Note: the PDK is modified. The flow below ran on IHP SG13G2 with a modified .lib file, in which the cells' delays, pin capacitances and power were randomly rescaled. The results are therefore not those of the original IHP SG13G2. The other PDK files (.lef, .gds, wire RC) are unchanged.

**src/rtl/tile_reader_pkg.sv**
```systemverilog
// Shared types and defaults for the memory tile reader: FSM state encoding,
// width defaults and the output buffer entry layout.
package tile_reader_pkg;

    localparam int ADDR_W_DEF = 16;
    localparam int DATA_W_DEF = 18;
    localparam int DIM_W_DEF  = 8;

    typedef enum logic [1:0] {
        ST_IDLE  = 2'd0,
        ST_ISSUE = 2'd1,
        ST_DRAIN = 2'd2,
        ST_DONE  = 2'd3
    } tile_state_e;

    // Buffer entry is {last, zero, data}; the flag offsets are relative to DATA_W.
    localparam int ENTRY_FLAGS = 2;
    localparam int LAST_OFS    = 1;
    localparam int ZERO_OFS    = 0;

endpackage

```
**src/rtl/tile_reader_fifo2.sv**
```systemverilog
// Two-entry FIFO holding {last, zero, data} buffer entries, with an occupancy
// count so the issuing logic can budget its memory reads.
module tile_reader_fifo2
    import tile_reader_pkg::*;
#(
    parameter int DATA_W = DATA_W_DEF
) (
    input  logic                          clk,
    input  logic                          rst,
    input  logic                          push,
    input  logic [DATA_W+ENTRY_FLAGS-1:0] din,
    input  logic                          pop,
    output logic [DATA_W+ENTRY_FLAGS-1:0] head,
    output logic [1:0]                    count
);

    logic [DATA_W+ENTRY_FLAGS-1:0] mem_q [2];
    logic                          wr_q;
    logic                          rd_q;
    logic [1:0]                    count_q;

    // The caller never pushes into a full buffer nor pops an empty one.
    always_ff @(posedge clk) begin
        if (rst) begin
            mem_q[0] <= '0;
            mem_q[1] <= '0;
            wr_q     <= 1'b0;
            rd_q     <= 1'b0;
            count_q  <= 2'd0;
        end else begin
            if (push) begin
                mem_q[wr_q] <= din;
                wr_q        <= ~wr_q;
            end
            if (pop) begin
                rd_q <= ~rd_q;
            end
            case ({push, pop})
                2'b10:   count_q <= count_q + 2'd1;
                2'b01:   count_q <= count_q - 2'd1;
                default: count_q <= count_q;
            endcase
        end
    end

    assign head  = mem_q[rd_q];
    assign count = count_q;

endmodule

```
**src/rtl/memory_tile_reader.sv**
```systemverilog
// Walks a rectangular tile in raster order, issuing one memory read per pixel and
// streaming the returned pixels out. Optional border padding: TILE_READER_ZERO_PAD_EN.
module memory_tile_reader
    import tile_reader_pkg::*;
#(
    parameter int ADDR_W = ADDR_W_DEF,
    parameter int DATA_W = DATA_W_DEF,
    parameter int DIM_W  = DIM_W_DEF
) (
    input  logic              clk,
    input  logic              rst,
    input  logic              start,
    input  logic [ADDR_W-1:0] base_addr,
    input  logic [DIM_W-1:0]  tile_w,
    input  logic [DIM_W-1:0]  tile_h,
    input  logic [DIM_W-1:0]  row_stride,
`ifdef TILE_READER_ZERO_PAD_EN
    input  logic [1:0]        pad,
`endif
    output logic              busy,
    output logic              done,
    output logic [ADDR_W-1:0] mem_read_addr,
    input  logic [DATA_W-1:0] mem_read_data,
    output logic [DATA_W-1:0] out_data,
    output logic              out_valid,
    input  logic              out_ready,
    output logic              out_last,
    output tile_state_e       fsm_state
);

    localparam int CNT_W = DIM_W + 1;
    localparam int EW    = DATA_W + ENTRY_FLAGS;

    tile_state_e       state_q, state_d;
    logic [DIM_W-1:0]  w_q, h_q, stride_q;
    logic [ADDR_W-1:0] row_base_q, last_addr_q, cur_addr;
    logic [CNT_W-1:0]  col_q, row_q, ext_w, ext_h, col_off;
    logic              inflight_q, inflight_last_q, inflight_zero_q;
    logic              accept, issue, mem_read, pop, credit_ok;
    logic              at_row_end, at_last, border, row_interior;
    logic [2:0]        occupancy;
    logic [1:0]        buf_count;
    logic [EW-1:0]     buf_head, buf_din;

`ifdef TILE_READER_ZERO_PAD_EN
    logic [1:0]       pad_q;
    logic [CNT_W-1:0] pad_ext;

    always_ff @(posedge clk) begin
        if (rst) begin
            pad_q <= 2'd0;
        end else if (accept) begin
            pad_q <= pad;
        end
    end

    // The padded frame is walked as one raster; interior positions map back to memory.
    always_comb begin
        pad_ext      = CNT_W'(pad_q);
        ext_w        = CNT_W'(w_q) + (pad_ext << 1);
        ext_h        = CNT_W'(h_q) + (pad_ext << 1);
        row_interior = (row_q >= pad_ext) && (row_q < pad_ext + CNT_W'(h_q));
        border       = !row_interior || (col_q < pad_ext) || (col_q >= pad_ext + CNT_W'(w_q));
        col_off      = col_q - pad_ext;
    end
`else
    always_comb begin
        ext_w        = CNT_W'(w_q);
        ext_h        = CNT_W'(h_q);
        row_interior = 1'b1;
        border       = 1'b0;
        col_off      = col_q;
    end
`endif

    // out_valid/out_ready: a beat moves on a rising edge where both are high. out_valid
    // comes only from buffer occupancy, and the head entry holds until it is popped.
    always_comb begin
        out_valid  = (buf_count != 2'd0);
        pop        = out_valid && out_ready;
        occupancy  = 3'(buf_count) + 3'(inflight_q) - 3'(pop);
        credit_ok  = (occupancy < 3'd2);
        accept     = (state_q == ST_IDLE) && start;
        issue      = (state_q == ST_ISSUE) && credit_ok;
        mem_read   = issue && !border;
        at_row_end = (col_q == ext_w - CNT_W'(1));
        at_last    = at_row_end && (row_q == ext_h - CNT_W'(1));
        cur_addr   = row_base_q + ADDR_W'(col_off);
        mem_read_addr = mem_read ? cur_addr : last_addr_q;
        out_last   = out_valid && buf_head[DATA_W+LAST_OFS];
        out_data   = buf_head[DATA_W+ZERO_OFS] ? '0 : buf_head[DATA_W-1:0];
        buf_din    = {inflight_last_q, inflight_zero_q, mem_read_data};
        busy       = (state_q == ST_ISSUE) || (state_q == ST_DRAIN);
        done       = (state_q == ST_DONE);
        fsm_state  = state_q;
    end

    always_comb begin
        state_d = state_q;
        case (state_q)
            ST_IDLE: begin
                if (start) begin
                    state_d = (tile_w == '0 || tile_h == '0) ? ST_DONE : ST_ISSUE;
                end
            end
            ST_ISSUE: begin
                if (issue && at_last) state_d = ST_DRAIN;
            end
            ST_DRAIN: begin
                // Leave as the final beat is popped so done follows that handshake directly.
                if (!inflight_q && (buf_count == 2'd0 || (buf_count == 2'd1 && pop))) begin
                    state_d = ST_DONE;
                end
            end
            ST_DONE:  state_d = ST_IDLE;
            default:  state_d = ST_IDLE;
        endcase
    end

    always_ff @(posedge clk) begin
        if (rst) begin
            state_q         <= ST_IDLE;
            w_q             <= '0;
            h_q             <= '0;
            stride_q        <= '0;
            row_base_q      <= '0;
            col_q           <= '0;
            row_q           <= '0;
            last_addr_q     <= '0;
            inflight_q      <= 1'b0;
            inflight_last_q <= 1'b0;
            inflight_zero_q <= 1'b0;
        end else begin
            state_q         <= state_d;
            inflight_q      <= issue;
            inflight_last_q <= issue && at_last;
            inflight_zero_q <= issue && border;
            if (mem_read) last_addr_q <= cur_addr;
            if (accept) begin
                w_q        <= tile_w;
                h_q        <= tile_h;
                stride_q   <= row_stride;
                row_base_q <= base_addr;
                col_q      <= '0;
                row_q      <= '0;
            end else if (issue) begin
                if (at_row_end) begin
                    col_q <= '0;
                    row_q <= row_q + CNT_W'(1);
                    if (row_interior) row_base_q <= row_base_q + ADDR_W'(stride_q);
                end else begin
                    col_q <= col_q + CNT_W'(1);
                end
            end
        end
    end

    tile_reader_fifo2 #(
        .DATA_W (DATA_W)
    ) u_fifo (
        .clk   (clk),
        .rst   (rst),
        .push  (inflight_q),
        .din   (buf_din),
        .pop   (pop),
        .head  (buf_head),
        .count (buf_count)
    );

endmodule

```
**config.mk**
```make
export PLATFORM = ihp-sg13g2
export DESIGN_NAME = memory_tile_reader
export DESIGN_NICKNAME = d
export VERILOG_FILES = /design/src/rtl/tile_reader_pkg.sv /design/src/rtl/tile_reader_fifo2.sv /design/src/rtl/memory_tile_reader.sv
export SDC_FILE = /design/constraint.sdc
export NUM_CORES = 1
export LEC_CHECK = 0
export CAP_MARGIN = 0
export CELL_PAD_IN_SITES_DETAIL_PLACEMENT = 1
export CELL_PAD_IN_SITES_GLOBAL_PLACEMENT = 2
export CORE_UTILIZATION = 25
export CTS_CLUSTER_DIAMETER = 40
export CTS_CLUSTER_SIZE = 6
export DETAILED_ROUTE_END_ITERATION = 8
export DONT_BUFFER_PORTS = 1
export LIB_FILES = /design/modified/sg13g2_stdcell_typ_1p20V_25C.lib
export PLACE_DENSITY_LB_ADDON = 0.15
export SLEW_MARGIN = 30
export SYNTH_ARGS = -nofsm -noshare
export SYNTH_HDL_FRONTEND = slang
export SYNTH_SLANG_ARGS = --single-unit
```
**constraint.sdc**
```tcl
create_clock -name clk -period 3.5 [get_ports clk]
set_clock_uncertainty 0.05 [all_clocks]
set_input_delay 0.35 -clock clk [delete_from_list [all_inputs] [get_ports clk]]
set_output_delay 0.35 -clock clk [all_outputs]
set_load 0.1 [all_outputs]
```
**ihp-sg13g2_excerpts/config.mk**
```make
# Some lines of ihp-sg13g2/config.mk
# A value set with ?= is a default, which the design's own settings replace.
export DONT_USE_CELLS += \
sg13g2_lgcp_1 \
sg13g2_sighold \
sg13g2_slgcp_1 \
sg13g2_dfrbp_2
export CORE_MARGIN ?= 17.5
export PLACE_DENSITY ?= 0.65
export MIN_ROUTING_LAYER    ?= Metal2
export MAX_ROUTING_LAYER    ?= Metal5
```
**ihp-sg13g2_excerpts/tech.lef**
```lef
# Some lines of ihp-sg13g2/lef/sg13g2_tech.lef
LAYER Metal1
  TYPE ROUTING ;
  DIRECTION HORIZONTAL ;
  PITCH 0.42 ;
  WIDTH 0.16 ;
END Metal1
LAYER Metal2
  TYPE ROUTING ;
  DIRECTION VERTICAL ;
  PITCH 0.48 ;
  WIDTH 0.20 ;
END Metal2
LAYER Metal3
  TYPE ROUTING ;
  DIRECTION HORIZONTAL ;
  PITCH 0.42 ;
  WIDTH 0.20 ;
END Metal3
LAYER Metal4
  TYPE ROUTING ;
  DIRECTION VERTICAL ;
  PITCH 0.48 ;
  WIDTH 0.20 ;
END Metal4
LAYER Metal5
  TYPE ROUTING ;
  DIRECTION HORIZONTAL ;
  PITCH 0.42 ;
  WIDTH 0.20 ;
END Metal5
# Some lines of ihp-sg13g2/lef/sg13g2_stdcell.lef
SITE CoreSite
  CLASS CORE ;
  SIZE 0.48 BY 3.78 ;
END CoreSite
```
**ihp-sg13g2_excerpts/setRC.tcl**
```tcl
# Some lines of ihp-sg13g2/setRC.tcl
# kohm/um and pF/um, for estimates until the routed wires are extracted.
set_layer_rc -layer Metal2 -resistance 2.53519E-03 -capacitance 1.69121E-04
set_layer_rc -layer Metal3 -resistance 1.54329E-03 -capacitance 1.82832E-04
set_layer_rc -layer Metal4 -resistance 6.31424E-04 -capacitance 1.66454E-04
set_layer_rc -layer Metal5 -resistance 6.84051E-04 -capacitance 8.57431E-05
set_wire_rc -signal -resistance 2.07259E-03 -capacitance 1.73072E-04
set_wire_rc -clock -resistance 2.48603E-03 -capacitance 1.44812E-04
```
**ihp-sg13g2_excerpts/modified/cells.lib**
```liberty
/* Modified .lib (not the original IHP SG13G2 values) */
/* An excerpt, not the whole library; the values are the modified ones that the flow read. Cells:
   for some kinds of gate, the type with the most instances after synthesis (run 1). It also covers
   part of the worst setup path after synthesis (run 1). Delay tables are given for some arcs of
   that path, cut to the rows and columns near its slews and loads. Of an arc's conditions, only
   those that set its delay on the path are kept. Further tables are examples, with their first few
   index points only. Everything else is left out. */
/* /design/modified/sg13g2_stdcell_typ_1p20V_25C.lib (modified) */
library (sg13g2_stdcell_typ_1p20V_25C) {
  delay_model : table_lookup;
  capacitive_load_unit (1,pf);
  leakage_power_unit : "1pW";
  time_unit : "1ns";
  voltage_unit : "1V";
  nom_voltage : 1.2;
  power_lut_template (POWER_7x7ds1) {
    variable_1 : input_transition_time;
    variable_2 : total_output_net_capacitance;
  }
  lu_table_template (TIMING_DELAY_7x7ds1) {
    variable_1 : input_net_transition;
    variable_2 : total_output_net_capacitance;
  }
  power_lut_template (passive_POWER_7x1ds1) {
    variable_1 : input_transition_time;
  }
  cell (sg13g2_a21oi_1) {
    area : 9.072;
    cell_leakage_power : 69.831;
    pin (Y) {
      direction : "output";
      function : "!((A1*A2)+B1)";
      max_capacitance : 0.3;
    }
    pin (A1) {
      direction : "input";
      capacitance : 0.00304406;
      rise_capacitance : 0.00301578;
      fall_capacitance : 0.00307234;
    }
    pin (A2) {
      direction : "input";
      capacitance : 0.00307998;
      rise_capacitance : 0.00312678;
      fall_capacitance : 0.00303319;
    }
    pin (B1) {
      direction : "input";
      capacitance : 0.00290707;
      rise_capacitance : 0.00297829;
      fall_capacitance : 0.00283587;
    }
  }
  cell (sg13g2_a221oi_1) {
    area : 14.5152;
    pin (Y) {
      direction : "output";
      function : "!((A1*A2)+(B1*B2)+C1)";
      max_capacitance : 0.3;
      timing () {
        related_pin : "A1";
        timing_sense : negative_unate;
        timing_type : combinational;
        when : "(A2 * B1 * !B2 * !C1)";
        cell_rise (TIMING_DELAY_7x7ds1) {
          index_1 ("0.0966, 0.174");
          index_2 ("0.0648, 0.108");
          values ( \
            "1.2102, 1.86304", \
            "1.24987, 1.90456" \
          );
        }
      }
    }
    pin (A1) {
      direction : "input";
      capacitance : 0.00299622;
      rise_capacitance : 0.00297066;
      fall_capacitance : 0.00302177;
    }
    pin (A2) {
      direction : "input";
      capacitance : 0.00303249;
      rise_capacitance : 0.00308127;
      fall_capacitance : 0.00298373;
    }
    pin (B1) {
      direction : "input";
      capacitance : 0.00295378;
      rise_capacitance : 0.00294537;
      fall_capacitance : 0.00296218;
    }
    pin (B2) {
      direction : "input";
      capacitance : 0.0030508;
      rise_capacitance : 0.0031161;
      fall_capacitance : 0.0029855;
    }
    pin (C1) {
      direction : "input";
      capacitance : 0.00288446;
      rise_capacitance : 0.0029627;
      fall_capacitance : 0.00280621;
    }
  }
  cell (sg13g2_and2_1) {
    area : 9.072;
    cell_leakage_power : 122.473;
    pin (X) {
      direction : "output";
      function : "(A*B)";
      max_capacitance : 0.3;
      timing () {
        related_pin : "B";
        timing_sense : positive_unate;
        timing_type : combinational;
        cell_rise (TIMING_DELAY_7x7ds1) {
          index_1 ("1.263, 2.5074");
          index_2 ("0.001, 0.0234");
          values ( \
            "0.324351, 0.446803", \
            "0.417342, 0.567092" \
          );
        }
      }
    }
    pin (A) {
      direction : "input";
      capacitance : 0.00259341;
      rise_capacitance : 0.00259526;
      fall_capacitance : 0.00259155;
    }
    pin (B) {
      direction : "input";
      capacitance : 0.00258684;
      rise_capacitance : 0.00264129;
      fall_capacitance : 0.00253239;
    }
  }
  cell (sg13g2_buf_1) {
    area : 7.2576;
    cell_leakage_power : 103.698;
    pin (X) {
      direction : "output";
      function : "A";
      max_capacitance : 0.3;
    }
    pin (A) {
      direction : "input";
      capacitance : 0.00228602;
      rise_capacitance : 0.00231566;
      fall_capacitance : 0.00225639;
    }
  }
  cell (sg13g2_buf_2) {
    area : 9.072;
    pin (X) {
      direction : "output";
      function : "A";
      max_capacitance : 0.6;
      timing () {
        related_pin : "A";
        timing_sense : positive_unate;
        timing_type : combinational;
        cell_rise (TIMING_DELAY_7x7ds1) {
          index_1 ("0.0186, 0.0966, 0.174");
          index_2 ("0.001, 0.0468");
          values ( \
            "0.0897093, 0.201923", \
            "0.149613, 0.263557", \
            "0.188373, 0.304686" \
          );
        }
      }
    }
    pin (A) {
      direction : "input";
      capacitance : 0.00264545;
      rise_capacitance : 0.00268963;
      fall_capacitance : 0.00260128;
    }
  }
  cell (sg13g2_dfrbpq_1) {
    area : 48.9888;
    cell_leakage_power : 255.258;
    pin (Q) {
      direction : "output";
      function : "IQ";
      max_capacitance : 0.3;
      timing () {
        related_pin : "CLK";
        timing_sense : non_unate;
        timing_type : rising_edge;
        cell_rise (TIMING_DELAY_7x7ds1) {
          index_1 ("0.0186, 0.0966");
          index_2 ("0.001, 0.0234");
          values ( \
            "0.231342, 0.327903", \
            "0.286947, 0.384359" \
          );
        }
      }
    }
    pin (CLK) {
      direction : "input";
      capacitance : 0.0025758;
      rise_capacitance : 0.0027615;
      fall_capacitance : 0.00235916;
      internal_power () {
        rise_power (passive_POWER_7x1ds1) {
          index_1 ("0.0186, 0.0966, 0.174");
          values ( \
            "0.0124829, 0.0120464, 0.0120762" \
          );
        }
      }
    }
    pin (D) {
      direction : "input";
      capacitance : 0.00132025;
      rise_capacitance : 0.00131086;
      fall_capacitance : 0.00132964;
    }
    pin (RESET_B) {
      direction : "input";
      capacitance : 0.00473059;
      rise_capacitance : 0.00473983;
      fall_capacitance : 0.00472289;
    }
    ff (IQ,IQN) {
      clear : "RESET_B'";
      clocked_on : "CLK";
      next_state : "D";
    }
  }
  cell (sg13g2_inv_1) {
    area : 5.4432;
    cell_leakage_power : 32.7617;
    pin (Y) {
      direction : "output";
      function : "!(A)";
      max_capacitance : 0.3;
      timing () {
        related_pin : "A";
        timing_sense : negative_unate;
        timing_type : combinational;
        cell_rise (TIMING_DELAY_7x7ds1) {
          index_1 ("0.0186, 0.0966");
          index_2 ("0.001, 0.0234");
          values ( \
            "0.0298188, 0.123101", \
            "0.0577584, 0.1847" \
          );
        }
      }
    }
    pin (A) {
      direction : "input";
      capacitance : 0.00295347;
      rise_capacitance : 0.00300678;
      fall_capacitance : 0.00290018;
    }
  }
  cell (sg13g2_mux2_1) {
    area : 18.144;
    cell_leakage_power : 142.877;
    pin (X) {
      direction : "output";
      function : "(!S*A0)+(S*A1)";
      max_capacitance : 0.3;
      timing () {
        related_pin : "A0";
        timing_sense : positive_unate;
        timing_type : combinational;
        cell_rise (TIMING_DELAY_7x7ds1) {
          index_1 ("0.0186, 0.0966");
          index_2 ("0.001, 0.0234");
          values ( \
            "0.114311, 0.216491", \
            "0.165695, 0.268357" \
          );
        }
      }
      internal_power () {
        related_pin : "S";
        rise_power (POWER_7x7ds1) {
          index_1 ("0.0186, 0.0966");
          index_2 ("0.001, 0.0234, 0.039");
          values ( \
            "0.011709, 0.0122, 0.0122355", \
            "0.0115912, 0.0120573, 0.0121326" \
          );
        }
      }
    }
    pin (A0) {
      direction : "input";
      capacitance : 0.00294738;
      rise_capacitance : 0.00299239;
      fall_capacitance : 0.00290236;
    }
    pin (A1) {
      direction : "input";
      capacitance : 0.00305769;
      rise_capacitance : 0.00310251;
      fall_capacitance : 0.00301286;
    }
    pin (S) {
      direction : "input";
      capacitance : 0.00535333;
      rise_capacitance : 0.00540239;
      fall_capacitance : 0.00530427;
    }
  }
  cell (sg13g2_nand2_1) {
    area : 7.2576;
    cell_leakage_power : 48.7474;
    pin (Y) {
      direction : "output";
      function : "!(A*B)";
      max_capacitance : 0.3;
    }
    pin (A) {
      direction : "input";
      capacitance : 0.00251076;
      rise_capacitance : 0.00254705;
      fall_capacitance : 0.00247447;
    }
    pin (B) {
      direction : "input";
      capacitance : 0.00259096;
      rise_capacitance : 0.00269355;
      fall_capacitance : 0.00248837;
    }
  }
  cell (sg13g2_nand3_1) {
    area : 9.072;
    pin (Y) {
      direction : "output";
      function : "!(A*B*C)";
      max_capacitance : 0.3;
      timing () {
        related_pin : "B";
        timing_sense : negative_unate;
        timing_type : combinational;
        cell_fall (TIMING_DELAY_7x7ds1) {
          index_1 ("0.0966, 0.174");
          index_2 ("0.001, 0.0234, 0.039");
          values ( \
            "0.134019, 0.37698, 0.534944", \
            "0.162978, 0.430293, 0.591015" \
          );
        }
      }
    }
    pin (A) {
      direction : "input";
      capacitance : 0.0025054;
      rise_capacitance : 0.00253669;
      fall_capacitance : 0.00247411;
    }
    pin (B) {
      direction : "input";
      capacitance : 0.00261826;
      rise_capacitance : 0.00270997;
      fall_capacitance : 0.00252654;
    }
    pin (C) {
      direction : "input";
      capacitance : 0.00259188;
      rise_capacitance : 0.00269722;
      fall_capacitance : 0.00248654;
    }
  }
  cell (sg13g2_nor2_1) {
    area : 7.2576;
    cell_leakage_power : 43.9495;
    pin (Y) {
      direction : "output";
      function : "!(A+B)";
      max_capacitance : 0.3;
    }
    pin (A) {
      direction : "input";
      capacitance : 0.00285824;
      rise_capacitance : 0.00283145;
      fall_capacitance : 0.00288503;
    }
    pin (B) {
      direction : "input";
      capacitance : 0.00274392;
      rise_capacitance : 0.0028132;
      fall_capacitance : 0.00267462;
    }
  }
  cell (sg13g2_nor3_1) {
    area : 9.072;
    pin (Y) {
      direction : "output";
      function : "!(A+B+C)";
      max_capacitance : 0.3;
      timing () {
        related_pin : "A";
        timing_sense : negative_unate;
        timing_type : combinational;
        cell_rise (TIMING_DELAY_7x7ds1) {
          index_1 ("0.174, 0.3294, 0.6408");
          index_2 ("0.001, 0.0234");
          values ( \
            "0.122586, 0.33767", \
            "0.144174, 0.378581", \
            "0.169398, 0.447108" \
          );
        }
      }
    }
    pin (A) {
      direction : "input";
      capacitance : 0.00283032;
      rise_capacitance : 0.00279192;
      fall_capacitance : 0.00286871;
    }
    pin (B) {
      direction : "input";
      capacitance : 0.00284092;
      rise_capacitance : 0.00283189;
      fall_capacitance : 0.00284997;
    }
    pin (C) {
      direction : "input";
      capacitance : 0.00272483;
      rise_capacitance : 0.00279761;
      fall_capacitance : 0.00265206;
    }
  }
  cell (sg13g2_o21ai_1) {
    area : 9.072;
    cell_leakage_power : 87.3816;
    pin (Y) {
      direction : "output";
      function : "!((A1+A2)*B1)";
      max_capacitance : 0.3;
      timing () {
        related_pin : "B1";
        timing_sense : negative_unate;
        timing_type : combinational;
        when : "(!A1 * A2)";
        cell_rise (TIMING_DELAY_7x7ds1) {
          index_1 ("0.0186, 0.0966");
          index_2 ("0.001, 0.0234, 0.039");
          values ( \
            "0.0330262, 0.130867, 0.19675", \
            "0.0629899, 0.185543, 0.252858" \
          );
        }
      }
    }
    pin (A1) {
      direction : "input";
      capacitance : 0.00360756;
      rise_capacitance : 0.00370667;
      fall_capacitance : 0.00350844;
    }
    pin (A2) {
      direction : "input";
      capacitance : 0.00357444;
      rise_capacitance : 0.00377447;
      fall_capacitance : 0.00337442;
    }
    pin (B1) {
      direction : "input";
      capacitance : 0.0034343;
      rise_capacitance : 0.00353059;
      fall_capacitance : 0.00333801;
    }
  }
  cell (sg13g2_or2_1) {
    area : 9.072;
    cell_leakage_power : 78.1286;
    pin (X) {
      direction : "output";
      function : "(A+B)";
      max_capacitance : 0.3;
      timing () {
        related_pin : "A";
        timing_sense : positive_unate;
        timing_type : combinational;
        cell_rise (TIMING_DELAY_7x7ds1) {
          index_1 ("0.0186, 0.0966");
          index_2 ("0.001, 0.0234, 0.039");
          values ( \
            "0.062567, 0.135799, 0.184009", \
            "0.103819, 0.177631, 0.225901" \
          );
        }
      }
    }
    pin (A) {
      direction : "input";
      capacitance : 0.0025675;
      rise_capacitance : 0.00255767;
      fall_capacitance : 0.00257732;
    }
    pin (B) {
      direction : "input";
      capacitance : 0.002389;
      rise_capacitance : 0.00244292;
      fall_capacitance : 0.00233508;
    }
  }
  cell (sg13g2_tiehi) {
    area : 7.2576;
    cell_leakage_power : 52.2595;
    pin (L_HI) {
      direction : "output";
      function : "1";
    }
  }
  cell (sg13g2_xnor2_1) {
    area : 14.5152;
    cell_leakage_power : 200.61;
    pin (Y) {
      direction : "output";
      function : "!(A^B)";
      max_capacitance : 0.3;
      timing () {
        related_pin : "A";
        timing_sense : non_unate;
        timing_type : combinational;
        cell_rise (TIMING_DELAY_7x7ds1) {
          index_1 ("0.0186, 0.0966, 0.174");
          index_2 ("0.001, 0.0234");
          values ( \
            "0.070171, 0.240475", \
            "0.1057, 0.281972", \
            "0.127771, 0.317813" \
          );
        }
      }
      internal_power () {
        related_pin : "B";
        rise_power (POWER_7x7ds1) {
          index_1 ("0.0186, 0.0966");
          index_2 ("0.001, 0.0234");
          values ( \
            "0.0147161, 0.014655", \
            "0.0140923, 0.014384" \
          );
        }
      }
    }
    pin (A) {
      direction : "input";
      capacitance : 0.00657749;
      rise_capacitance : 0.00661633;
      fall_capacitance : 0.00653866;
    }
    pin (B) {
      direction : "input";
      capacitance : 0.00595332;
      rise_capacitance : 0.00597824;
      fall_capacitance : 0.0059284;
    }
  }
}
```
(results with the modified .lib)
# The excerpt's cells in the synthesized netlist (run 1)
# synth_cells_by_type
cell	count	total_area_um2
dfrbpq_1	121	5927.6
nand2_1	85	616.9
nor2_1	66	479.0
a21oi_1	59	535.2
buf_1	52	377.4
o21ai_1	47	426.4
inv_1	47	255.8
xnor2_1	46	667.7
mux2_1	43	780.2
nand3_1	25	226.8
and2_1	24	217.7
nor3_1	23	208.7
a221oi_1	16	232.2
or2_1	9	81.6
buf_2	5	45.4
tiehi	1	7.3
types not in the excerpt (15)	142	1646.5
total	811	12732.5

# Slew, load and delay along the worst setup path after synthesis (run 1)
# Ideal clock, no wire load.
# synth_path_start
kind	flip-flop to flip-flop
launch_clock_arrival_ns	0.0000
# synth_path_arcs
cell	arc	edge_in_out	input_slew_ns	load_cap_pF	arc_delay_ns
dfrbpq_1	CLK to Q	rise to rise	0.0000	0.0027	0.2254
buf_2	A to X	rise to rise	0.0350	0.0306	0.1752
nand2_1	B to Y	rise to fall	0.1167	0.0129	0.2059
o21ai_1	A1 to Y	fall to rise	0.1671	0.0097	0.2246
a21oi_1	A2 to Y	rise to fall	0.1789	0.0121	0.2590
nor3_1	A to Y	fall to rise	0.1807	0.0028	0.1410
nor4_1	B to Y	rise to fall	0.0972	0.0033	0.0729
o21ai_1	B1 to Y	fall to rise	0.0528	0.0023	0.0525
buf_1	A to X	rise to rise	0.1073	0.0184	0.2196
nand3_1	B to Y	rise to fall	0.1358	0.0030	0.1717
a221oi_1	A1 to Y	fall to rise	0.1305	0.1026	1.8002
and2_1	B to X	rise to rise	2.2639	0.0013	0.4012
# synth_path_end
arrival_time_ns	3.9490
required_time_ns	3.2475
path_slack_ns	-0.7015

(results with the modified .lib)
==> results.json, run 1 <==
{
  "synth-xor-area-share_pct": 7.87,
  "synth_ff_type": "dfrbpq_1",
  "grt_pass1_wl_um": 48200,
  "core_area_um2": 50200,
  "remaining_drc_errors": 0,
  "synth_area_leaders": "dfrbpq_1 47%, mux2_1 6.1%, xnor2_1 5.2%, nand2_1 4.8%, a21oi_1 4.2%",
  "synthSimpleGateAreaFrac_pct": 20.5,
  "cp-start-kind": "flop",
  "crit_arrival_ns": 3.96,
  "routedWlPerCell_um": 27.8,
  "cts-root-buf": "buf_8",
  "first_pass_iters": 4,
  "area_delta_synth_final_pct": 36.9,
  "insertion_delay_ns": 0.65,
  "start_util_pct": 25.4,
  "r2r_slack_ns": -0.07,
  "drtAntennaViolNets": 0,
  "drv_cap": 0,
  "fin_crit_sh_pct": 102,
  "worstHoldEndpoint": "u_fifo.count[0]",
  "gp_congestion": 0.498,
  "clock-sinks": 121,
  "grt-ovfl-total": 0,
  "status": "complete, but fails checks",
  "r2r-end": "row_base_q[13]",
  "synth_commonest_cells": "121 x dfrbpq_1, 85 x nand2_1, 66 x nor2_1",
  "timing.fmax_mhz": 280,
  "ff2ff_path_depth": 15,
  "ys_ff_latch": 121,
  "tap_cells": 0,
  "cts_max_path_buffers": 3,
  "synth_comb_area_leader": "simple AND/OR/NAND/NOR gates",
  "place_hpwl_um": 22300,
  "vias": 6170,
  "violations": "max-fanout violations, negative setup slack",
  "io_buffers": 0,
  "p_sw_share_pct": 14.9,
  "antenna_found_initial": 0,
  "grt_pass1_vias": 6748,
  "path_clk_slew_ns": 0.04,
  "seqPwrFrac_pct": 37.7,
  "gr-usage-all-layers_pct": 6.19,
  "holdPathStages": 4,
  "grt_max_degree": 59,
  "io_pins": 102,
  "yosysWarnings": 1,
  "yosysMostFrequentCell": "dfrbpq_1",
  "numCtsBuffers": 49,
  "rsz0062_at_grt": "yes",
  "worstPathRequired_ns": 3.89,
  "drive_gt1_share_pct": 12.7,
  "hold_class": "in -> reg",
  "routed_wl_um": 31800,
  "die_h_um": 261,
  "drv_fanout": 1,
  "synth_compound_area_share_pct": 12.6,
  "synth_top_area_cell": "dfrbpq_1",
  "p_switching_uw": 875,
  "worstMarginPinSlew_ns": 0.887,
  "pre_cts_ws_ns": 0.100,
  "finalSetupViolations": 4,
  "synthCells": 811,
  "period_minus_slack_ns": 3.57,
  "syn-cell-area_um2": 12700,
  "whs_ns": 0.0189,
  "p_int_mw": 5.01,
  "cts_tree": "done",
  "die_area_um2": 68000,
  "worst_setup_path_end_kind": "flop",
  "path_class": "reg -> reg",
  "fill_cells": 3599,
  "die_x_um": 261,
  "synth_top_area_share_pct": 46.6,
  "drt_iter0_markers": 235,
  "hold_viol": 0,
  "vias_per_cell": 5.38,
  "finalPower_mw": 5.88,
  "synth-seq-area-share_pct": 46.6,
  "htreeDepth": 5,
  "min_from": "out_ready",
  "synth_cell_types": 31,
  "p_per_area_nw_per_um2": 337,
  "setup_ws_ns": -0.0693,
  "setup_tns_ns": -0.139,
  "insertedDiodeCount": 0,
  "slew_viol_final": 0,
  "ir_drop_mv": 5.27,
  "reg2reg_from": "row_base_q[1]",
  "num_rows": 59,
  "comb_power_share_pct": 9.8,
  "pwr-share-clk_pct": 52.5,
  "synthMuxAreaShare_pct": 6.13,
  "syn_area_per_cell_um2": 15.7,
  "max_slew_margin_pct": 64.6,
  "crit_fanout": 6,
  "p_leak_nw": 1820,
  "finalNetCount": 1203
}
[cell type report]
cell class	instances	area [um^2]	area share [%]
Multi-Input combinational cell	578	6150	35.3
Timing Repair Buffer	222	2620	15.0
Clock buffer	56	1570	8.99
Tie cell	121	878	5.04
Inverter	48	269	1.54
Sequential cell	121	5940	34.1
[layer usage]
layer / GRT usage [%] / vias up / routed length [um] / part of all wire (%)
Metal5: 0 / - / 0 / 0
Metal4: 0 / 0 / 263 / 0.83
Metal3: 10.6 / 30 / 15100 / 47
Metal2: 14.6 / 2743 / 16500 / 52
Metal1: - / 3397 / - / -
[kinds of logic (layout without fill, tap and decap cells)]
| family | Yosys count | in the layout |
|---|---|---|
| flip-flops | 121 | 121 |
| buffers and inverters | 111 | 326 |
| AND/OR/NAND/NOR | 308 | 308 |
| XOR/XNOR | 69 | 69 |
| other | 1 | 121 |
| multiplexers | 43 | 43 |
| AO/OA/AOI/OAI | 158 | 158 |
[critical path, stage by stage, from the launching register on]
cell      delay (ns)
dfrbpq_2        0.29
buf_1           0.15
buf_8           0.15
buf_8           0.13
or2_1           0.13
a221oi_1        0.45
o21ai_1         0.22
a221oi_1        0.37
a221oi_1        0.26
buf_4           0.23
or2_1           0.14
a22oi_1         0.14
buf_2           0.24
buf_1           0.17
nand3_1         0.13
nand4_1         0.11
[how the worst max path moves through the flow]
stage | slack (ns) | to | startpoint | cells after the start
after floorplan | -0.48 | last_addr_q[10] | row_base_q[4] | 12
after global placement | 0.11 | mem_read_addr[10] | row_base_q[3] | 9
after detailed placement | 0.10 | row_base_q[13] | row_base_q[1] | 10
after CTS | -0.11 | mem_read_addr[8] | row_base_q[0] | 11
after global routing | -0.40 | row_base_q[14] | row_base_q[1] | 14
final | -0.07 | row_base_q[13] | row_base_q[1] | 15
[power groups by stage]
stage          clock [mW]  sequential, mW  combinational (mW)
2_1_floorplan           0            2.23               0.346
3_3_place_gp            0            2.24               0.444
3_5_place_dp            0            2.24               0.443
4_1_cts              3.13            2.22               0.564
5_1_grt              3.21            2.22               0.622
6_report             3.09            2.22               0.579
[stage by stage]
stage | std cells | utilization [%] | instance area [um^2]
finish | 1146 | 34.7 | 17400
global route | 1146 | 34.7 | 17400
CTS | 1110 | 33.9 | 17000
detailed placement | 951 | 27.7 | 13900
global placement | 951 | 27.7 | 13900
floorplan | 931 | - | 13700
[flip-flops by register name, summed over array words and instances, names as in the netlist, named ones only]
name             count
h_q                  8
w_q                  8
u_fifo.wr_q          1
u_fifo.rd_q          1
u_fifo.mem_q        38
row_base_q          16
col_off              9
fsm_state            2
last_addr_q         16
stride_q             8
inflight_q           1
row_q                9
u_fifo.count         2
inflight_last_q      1
[layout by cell type (no fill, tap or decap), types with 43 or more instances in the layout]
| cell | synthesis | final |
|---|---|---|
| a21oi_1 | 59 | 44 |
| buf_1 | 52 | 113 |
| buf_8 | 2 | 53 |
| dfrbpq_1 | 121 | 112 |
| dlygate4sd3_1 | 0 | 63 |
| inv_1 | 47 | 46 |
| mux2_1 | 43 | 43 |
| nand2_1 | 85 | 80 |
| nor2_1 | 66 | 62 |
| o21ai_1 | 47 | 47 |
| tiehi | 1 | 121 |
| xnor2_1 | 46 | 46 |
[timing repair]
action	4_1_cts	5_1_grt
resized for setup	43	22
setup buffers	41	31
hold buffers	63	0
hold endpoints to repair	85	0
cloned	0	0
setup endpoints to repair	16	26
pin swaps	24	36
No activity file was read; power rests on OpenSTA's default activity.
==> inputs of run 2 (changes only) <==
Settings changed: CTS_CLUSTER_SIZE 6 to 4, SKIP_CTS_REPAIR_TIMING set to 1.
(results with the modified .lib)
==> run 2 against run 1 <==
The flow still finishes with violations (max-fanout violations, negative setup slack). Hold slack lost 0.0055 ns. Fmax rose by 1.0%. Count of clock-buffer cells in the layout unchanged. Routed wire length down 3.6%. Non-clock buffer count down 49. Die area did not move. Sequential power about the same. Via count shrank 2.6%. Worst setup slack better by 0.036 ns. Critical endpoint is now mem_read_addr[12].
==> results.json, run 2 (synthesized netlist as in run 1, its figures left out) <==
{
  "clock-sinks": 121,
  "drive_gt1_share_pct": 12.7,
  "cp-start-kind": "flop",
  "crit_buf_inv": 3,
  "drt_iter0_markers": 192,
  "grtUsagemetal4_pct": 0,
  "start_util_pct": 25.4,
  "io_pins": 102,
  "cts_tree": "done",
  "top_register": "u_fifo.mem_q",
  "place_hpwl_um": 22300,
  "worst_setup_path_end_kind": "primary output",
  "remaining_drc_errors": 0,
  "layout_common_cells": "121 x tiehi, 111 x dfrbpq_1, 79 x nand2_1, 67 x buf_1, 62 x nor2_1",
  "hold_class": "in -> reg",
  "vias": 6007,
  "reg2reg_from": "stride_q[0]",
  "die_h_um": 261,
  "worstPathRequired_ns": 3.10,
  "area_delta_synth_final_pct": 33.8,
  "path_class": "reg -> out",
  "ir_drop_mv": 5.15,
  "routedWlPerCell_um": 27.9,
  "io_buffers": 0,
  "setup_tns_ns": -0.0781,
  "finalNetCount": 1154,
  "vias_per_cell": 5.46,
  "rsz0062_at_grt": "yes",
  "crit_chain": "buf_8 > nand2_2 > o21ai_1 > a21oi_2 > nor3_1 > nor4_2 > o21ai_1 > buf_8 > nand4_1 > xor2_1 > a21oi_2 > buf_8",
  "htreeDepth": 5,
  "setup_ws_ns": -0.0335,
  "insertion_delay_ns": 0.64,
  "min_from": "rst",
  "largest_reg_flops": 38,
  "timing.fmax_mhz": 283,
  "final_cells": 1101,
  "startpoint": "row_base_q[0]",
  "cts-root-buf": "buf_8",
  "finalSetupViolations": 3,
  "drv_fanout": 2,
  "use_metal3_pct": 10.4,
  "num_rows": 59,
  "max_slew_margin_pct": 66.7,
  "violations": "max-fanout violations, negative setup slack",
  "largestRegisters": "u_fifo.mem_q: 38 flops, last_addr_q: 16 flops, row_base_q: 16 flops",
  "die_x_um": 261,
  "metal2_usage_pct": 13.3,
  "top_usage_layer": "Metal2",
  "max_stage_delay_ns": 0.29,
  "grt_pass1_wl_um": 45400,
  "cp_top_family": "compound AO/OA/AOI/OAI gates",
  "slowest_stage": "dfrbpq_2",
  "crit_fanout": 7,
  "layout_commonest_cell": "tiehi",
  "path_clk_slew_ns": 0.04,
  "die_area_um2": 68000,
  "worstMarginPinSlew_ns": 0.836,
  "dp.cells": 951,
  "gr-usage-all-layers_pct": 5.87,
  "hold_viol": 0,
  "routed_wl_um": 30700,
  "cts_max_path_buffers": 3,
  "finalPower_mw": 5.86,
  "p_leak_nw": 1840,
  "crit_top_cell": "buf_8",
  "slew_viol_final": 0,
  "fin_crit_sh_pct": 101,
  "numCtsBuffers": 49,
  "drtAntennaViolNets": 0,
  "crit_arrival_ns": 3.13,
  "grt_max_degree": 65,
  "drv_cap": 0,
  "p_per_area_nw_per_um2": 344,
  "first_pass_iters": 5,
  "period_minus_slack_ns": 3.53,
  "grt_pass1_vias": 6307,
  "grt-ovfl-total": 0,
  "gp_congestion": 0.498,
  "core_area_um2": 50200,
  "tap_cells": 0,
  "status": "complete, but fails checks",
  "antenna_found_initial": 1
}
-- run 2: cell types whose count changed in the layout (fill, tap and decap cells not counted), sizes merged --
cell,previous run,this run
antennanp,0,4
buf,215,168
dlygate4sd3,63,61
-- run 2: path summary, 6_finish.rpt --
path                              end  slack [ns]  cells after the start
setup reg to reg       row_base_q[13]        0.28                     12
setup / recovery    mem_read_addr[12]       -0.03                     12
hold reg to reg   u_fifo.mem_q[1][18]        0.45                      1
hold / removal     u_fifo.mem_q[0][2]        0.01                      3
-- run 2: layout make-up --
| cell class | instances | area [um^2] |
|---|---|---|
| fill | 3593 | 33200 |
| inverter | 48 | 269 |
| antenna | 4 | 21.8 |
| timing repair buffer | 173 | 2240 |
| clock buffer | 56 | 1570 |
| sequential | 121 | 5950 |
| multi-input combinational | 578 | 6110 |
| tie | 121 | 878 |
-- run 2: worst min-delay path, stage by stage --
cell	delay [ns]
nor3_1	0.08
a22oi_1	0.16
inv_1	0.06
-- run 2: per-stage QoR --
stage	hold WS [ns]	worst slack (ns)	util, %	cell area [um^2]
after detailed placement	0.448	0.100	27.7	13900
after CTS	-0.255	-0.495	30.8	15500
final	0.0133	-0.0335	33.9	17000
after global routing	0.00312	-0.335	33.9	17000
after floorplan	0.406	-0.476	-	13700
after global placement	0.433	0.114	27.7	13900
-- run 2: routing by layer --
layer	vias to the layer above	wire length, um
Metal1	3293	-
Metal2	2682	15800
Metal3	32	14800
Metal4	0	119
Metal5	-	0
-- run 2: where the power goes --
group / switching (mW) / total [mW] / internal (mW)
clock network: 0.575 / 3.09 / 2.51
registers: 0.0305 / 2.22 / 2.19
logic: 0.267 / 0.555 / 0.288
total: 0.872 / 5.86 / 4.99
==> inputs of run 3 (changes only) <==
Settings changed: CORE_MARGIN set to 24.
(results with the modified .lib)
==> run 3 against run 2 <==
The run ends with negative hold slack, max-fanout violations, negative setup slack unresolved. Critical path type unchanged. Count of clock-buffer cells in the layout unchanged. Final cell count decreased by 0.82%. Flip-flop and latch count unchanged. Die area increased by 10%. Power decreased by 0.34%. Routed wire length increased by 0.91%. First-iteration DRC count decreased by 8.9%.
==> results.json, run 3 (synthesized netlist as in run 1, its figures left out) <==
{
  "status": "complete, but fails checks",
  "violations": "negative hold slack, max-fanout violations, negative setup slack",
  "start_util_pct": 25.3,
  "largestRegisters": "u_fifo.mem_q: 38 flops, last_addr_q: 16 flops, row_base_q: 16 flops",
  "io_buffers": 0,
  "slew_viol_final": 0,
  "grt_pass1_wl_um": 45200,
  "insertion_delay_ns": 0.64,
  "tap_cells": 0,
  "vias_per_cell": 5.48,
  "setup_ws_ns": -0.0214,
  "top_usage_layer": "Metal2",
  "fill_cells": 3587,
  "max_slew_margin_pct": 67.6,
  "layout_commonest_cell": "tiehi",
  "grtUsagemetal4_pct": 0,
  "cts_tree": "done",
  "whs_ns": -0.00853,
  "drv_fanout": 2,
  "grt_pass1_vias": 6355,
  "worstPathRequired_ns": 3.10,
  "antenna_found_initial": 0,
  "routed_wl_um": 31000,
  "cp-start-kind": "flop",
  "worst_setup_path_end_kind": "primary output",
  "die_area_um2": 74900,
  "core_area_um2": 50300,
  "finalSetupViolations": 2,
  "numCtsBuffers": 49,
  "fin_crit_sh_pct": 101,
  "stdcell_area_um2": 16900,
  "metal2_usage_pct": 11.8,
  "gr-usage-all-layers_pct": 5.30,
  "final_core_util_pct": 33.6,
  "place_hpwl_um": 23300,
  "timing.fmax_mhz": 284,
  "remaining_drc_errors": 0,
  "num_rows": 59,
  "grt_max_degree": 65,
  "rsz0062_at_grt": "yes",
  "grt-ovfl-total": 0,
  "pre_cts_ws_ns": 0.106,
  "hold_viol": 1,
  "setup_tns_ns": -0.0397,
  "use_metal3_pct": 9.55,
  "place_area_um2": 14000,
  "vias": 5985,
  "drtAntennaViolNets": 0,
  "ir_drop_mv": 5.68,
  "first_pass_iters": 4,
  "cts_max_path_buffers": 3,
  "worstMarginPinSlew_ns": 0.812,
  "insertedDiodeCount": 0,
  "drt_iter0_markers": 175,
  "period_minus_slack_ns": 3.52,
  "area_delta_synth_final_pct": 32.8,
  "routedWlPerCell_um": 28.4,
  "clock-sinks": 121,
  "largest_reg_flops": 38,
  "layout_common_cells": "121 x tiehi, 112 x dfrbpq_1, 80 x nand2_1, 75 x buf_1, 63 x nor2_1",
  "io_pins": 102,
  "die_h_um": 274,
  "drive_gt1_share_pct": 12.0,
  "gp_congestion": 0.503,
  "hold_class": "in -> reg",
  "drv_cap": 0,
  "crit_arrival_ns": 3.12,
  "htreeDepth": 5,
  "finalNetCount": 1149,
  "p_leak_nw": 1860,
  "finalPower_mw": 5.84,
  "cts-root-buf": "buf_8",
  "path_clk_slew_ns": 0.04,
  "die_x_um": 274,
  "path_class": "reg -> out",
  "top_register": "u_fifo.mem_q",
  "crit_fanout": 7,
  "p_per_area_nw_per_um2": 345
}
run 3: layout make-up:
cell class                 count  area (um^2)  share of cell area, %
inverter                      48          265                   1.57
tie                          121          878                   5.19
multi-input combinational    578         6130                   36.2
sequential                   121         5940                   35.1
clock buffer                  56         1570                   9.27
timing repair buffer         168         2130                   12.6
run 3: path summary, 6_finish.rpt:
path                      endpoint  cells past startpoint  slack [ns]     startpoint
setup reg to reg    row_base_q[15]                     12        0.08  row_base_q[0]
hold reg to reg               flop                      2        0.44    u_fifo.rd_q
hold / removal      row_base_q[13]                      3      -0.009            rst
setup / recovery  mem_read_addr[8]                     10       -0.02  row_base_q[1]
run 3: worst max-delay path, cell delays in order (launching register included):
cell and delay [ns]:
dfrbpq_2 0.34, nor2_2 0.11, o21ai_1 0.14, a21oi_2 0.24, buf_1 0.20, nor2_2 0.04
a221oi_1 0.38, a21oi_1 0.31, o21ai_1 0.17, nand3_1 0.27, buf_8 0.28
run 3: layer usage:
layer,wire [um],vias to the layer above
Metal1,-,3273
Metal2,16000,2698
Metal3,14900,14
Metal4,39,0
Metal5,0,-
run 3: per-stage QoR:
stage	hold slack, ns	cells
2_1_floorplan	0.406	931
3_3_place_gp	0.421	954
3_5_place_dp	0.427	954
4_1_cts	-0.232	1010
5_1_grt	0.0119	1092
6_report	-0.00853	1092
run 3: where the power goes:
part	total (mW)	internal [mW]	switching, mW
logic	0.546	0.282	0.264
clock network	3.08	2.51	0.561
registers	2.22	2.19	0.0341
total	5.84	4.98	0.859
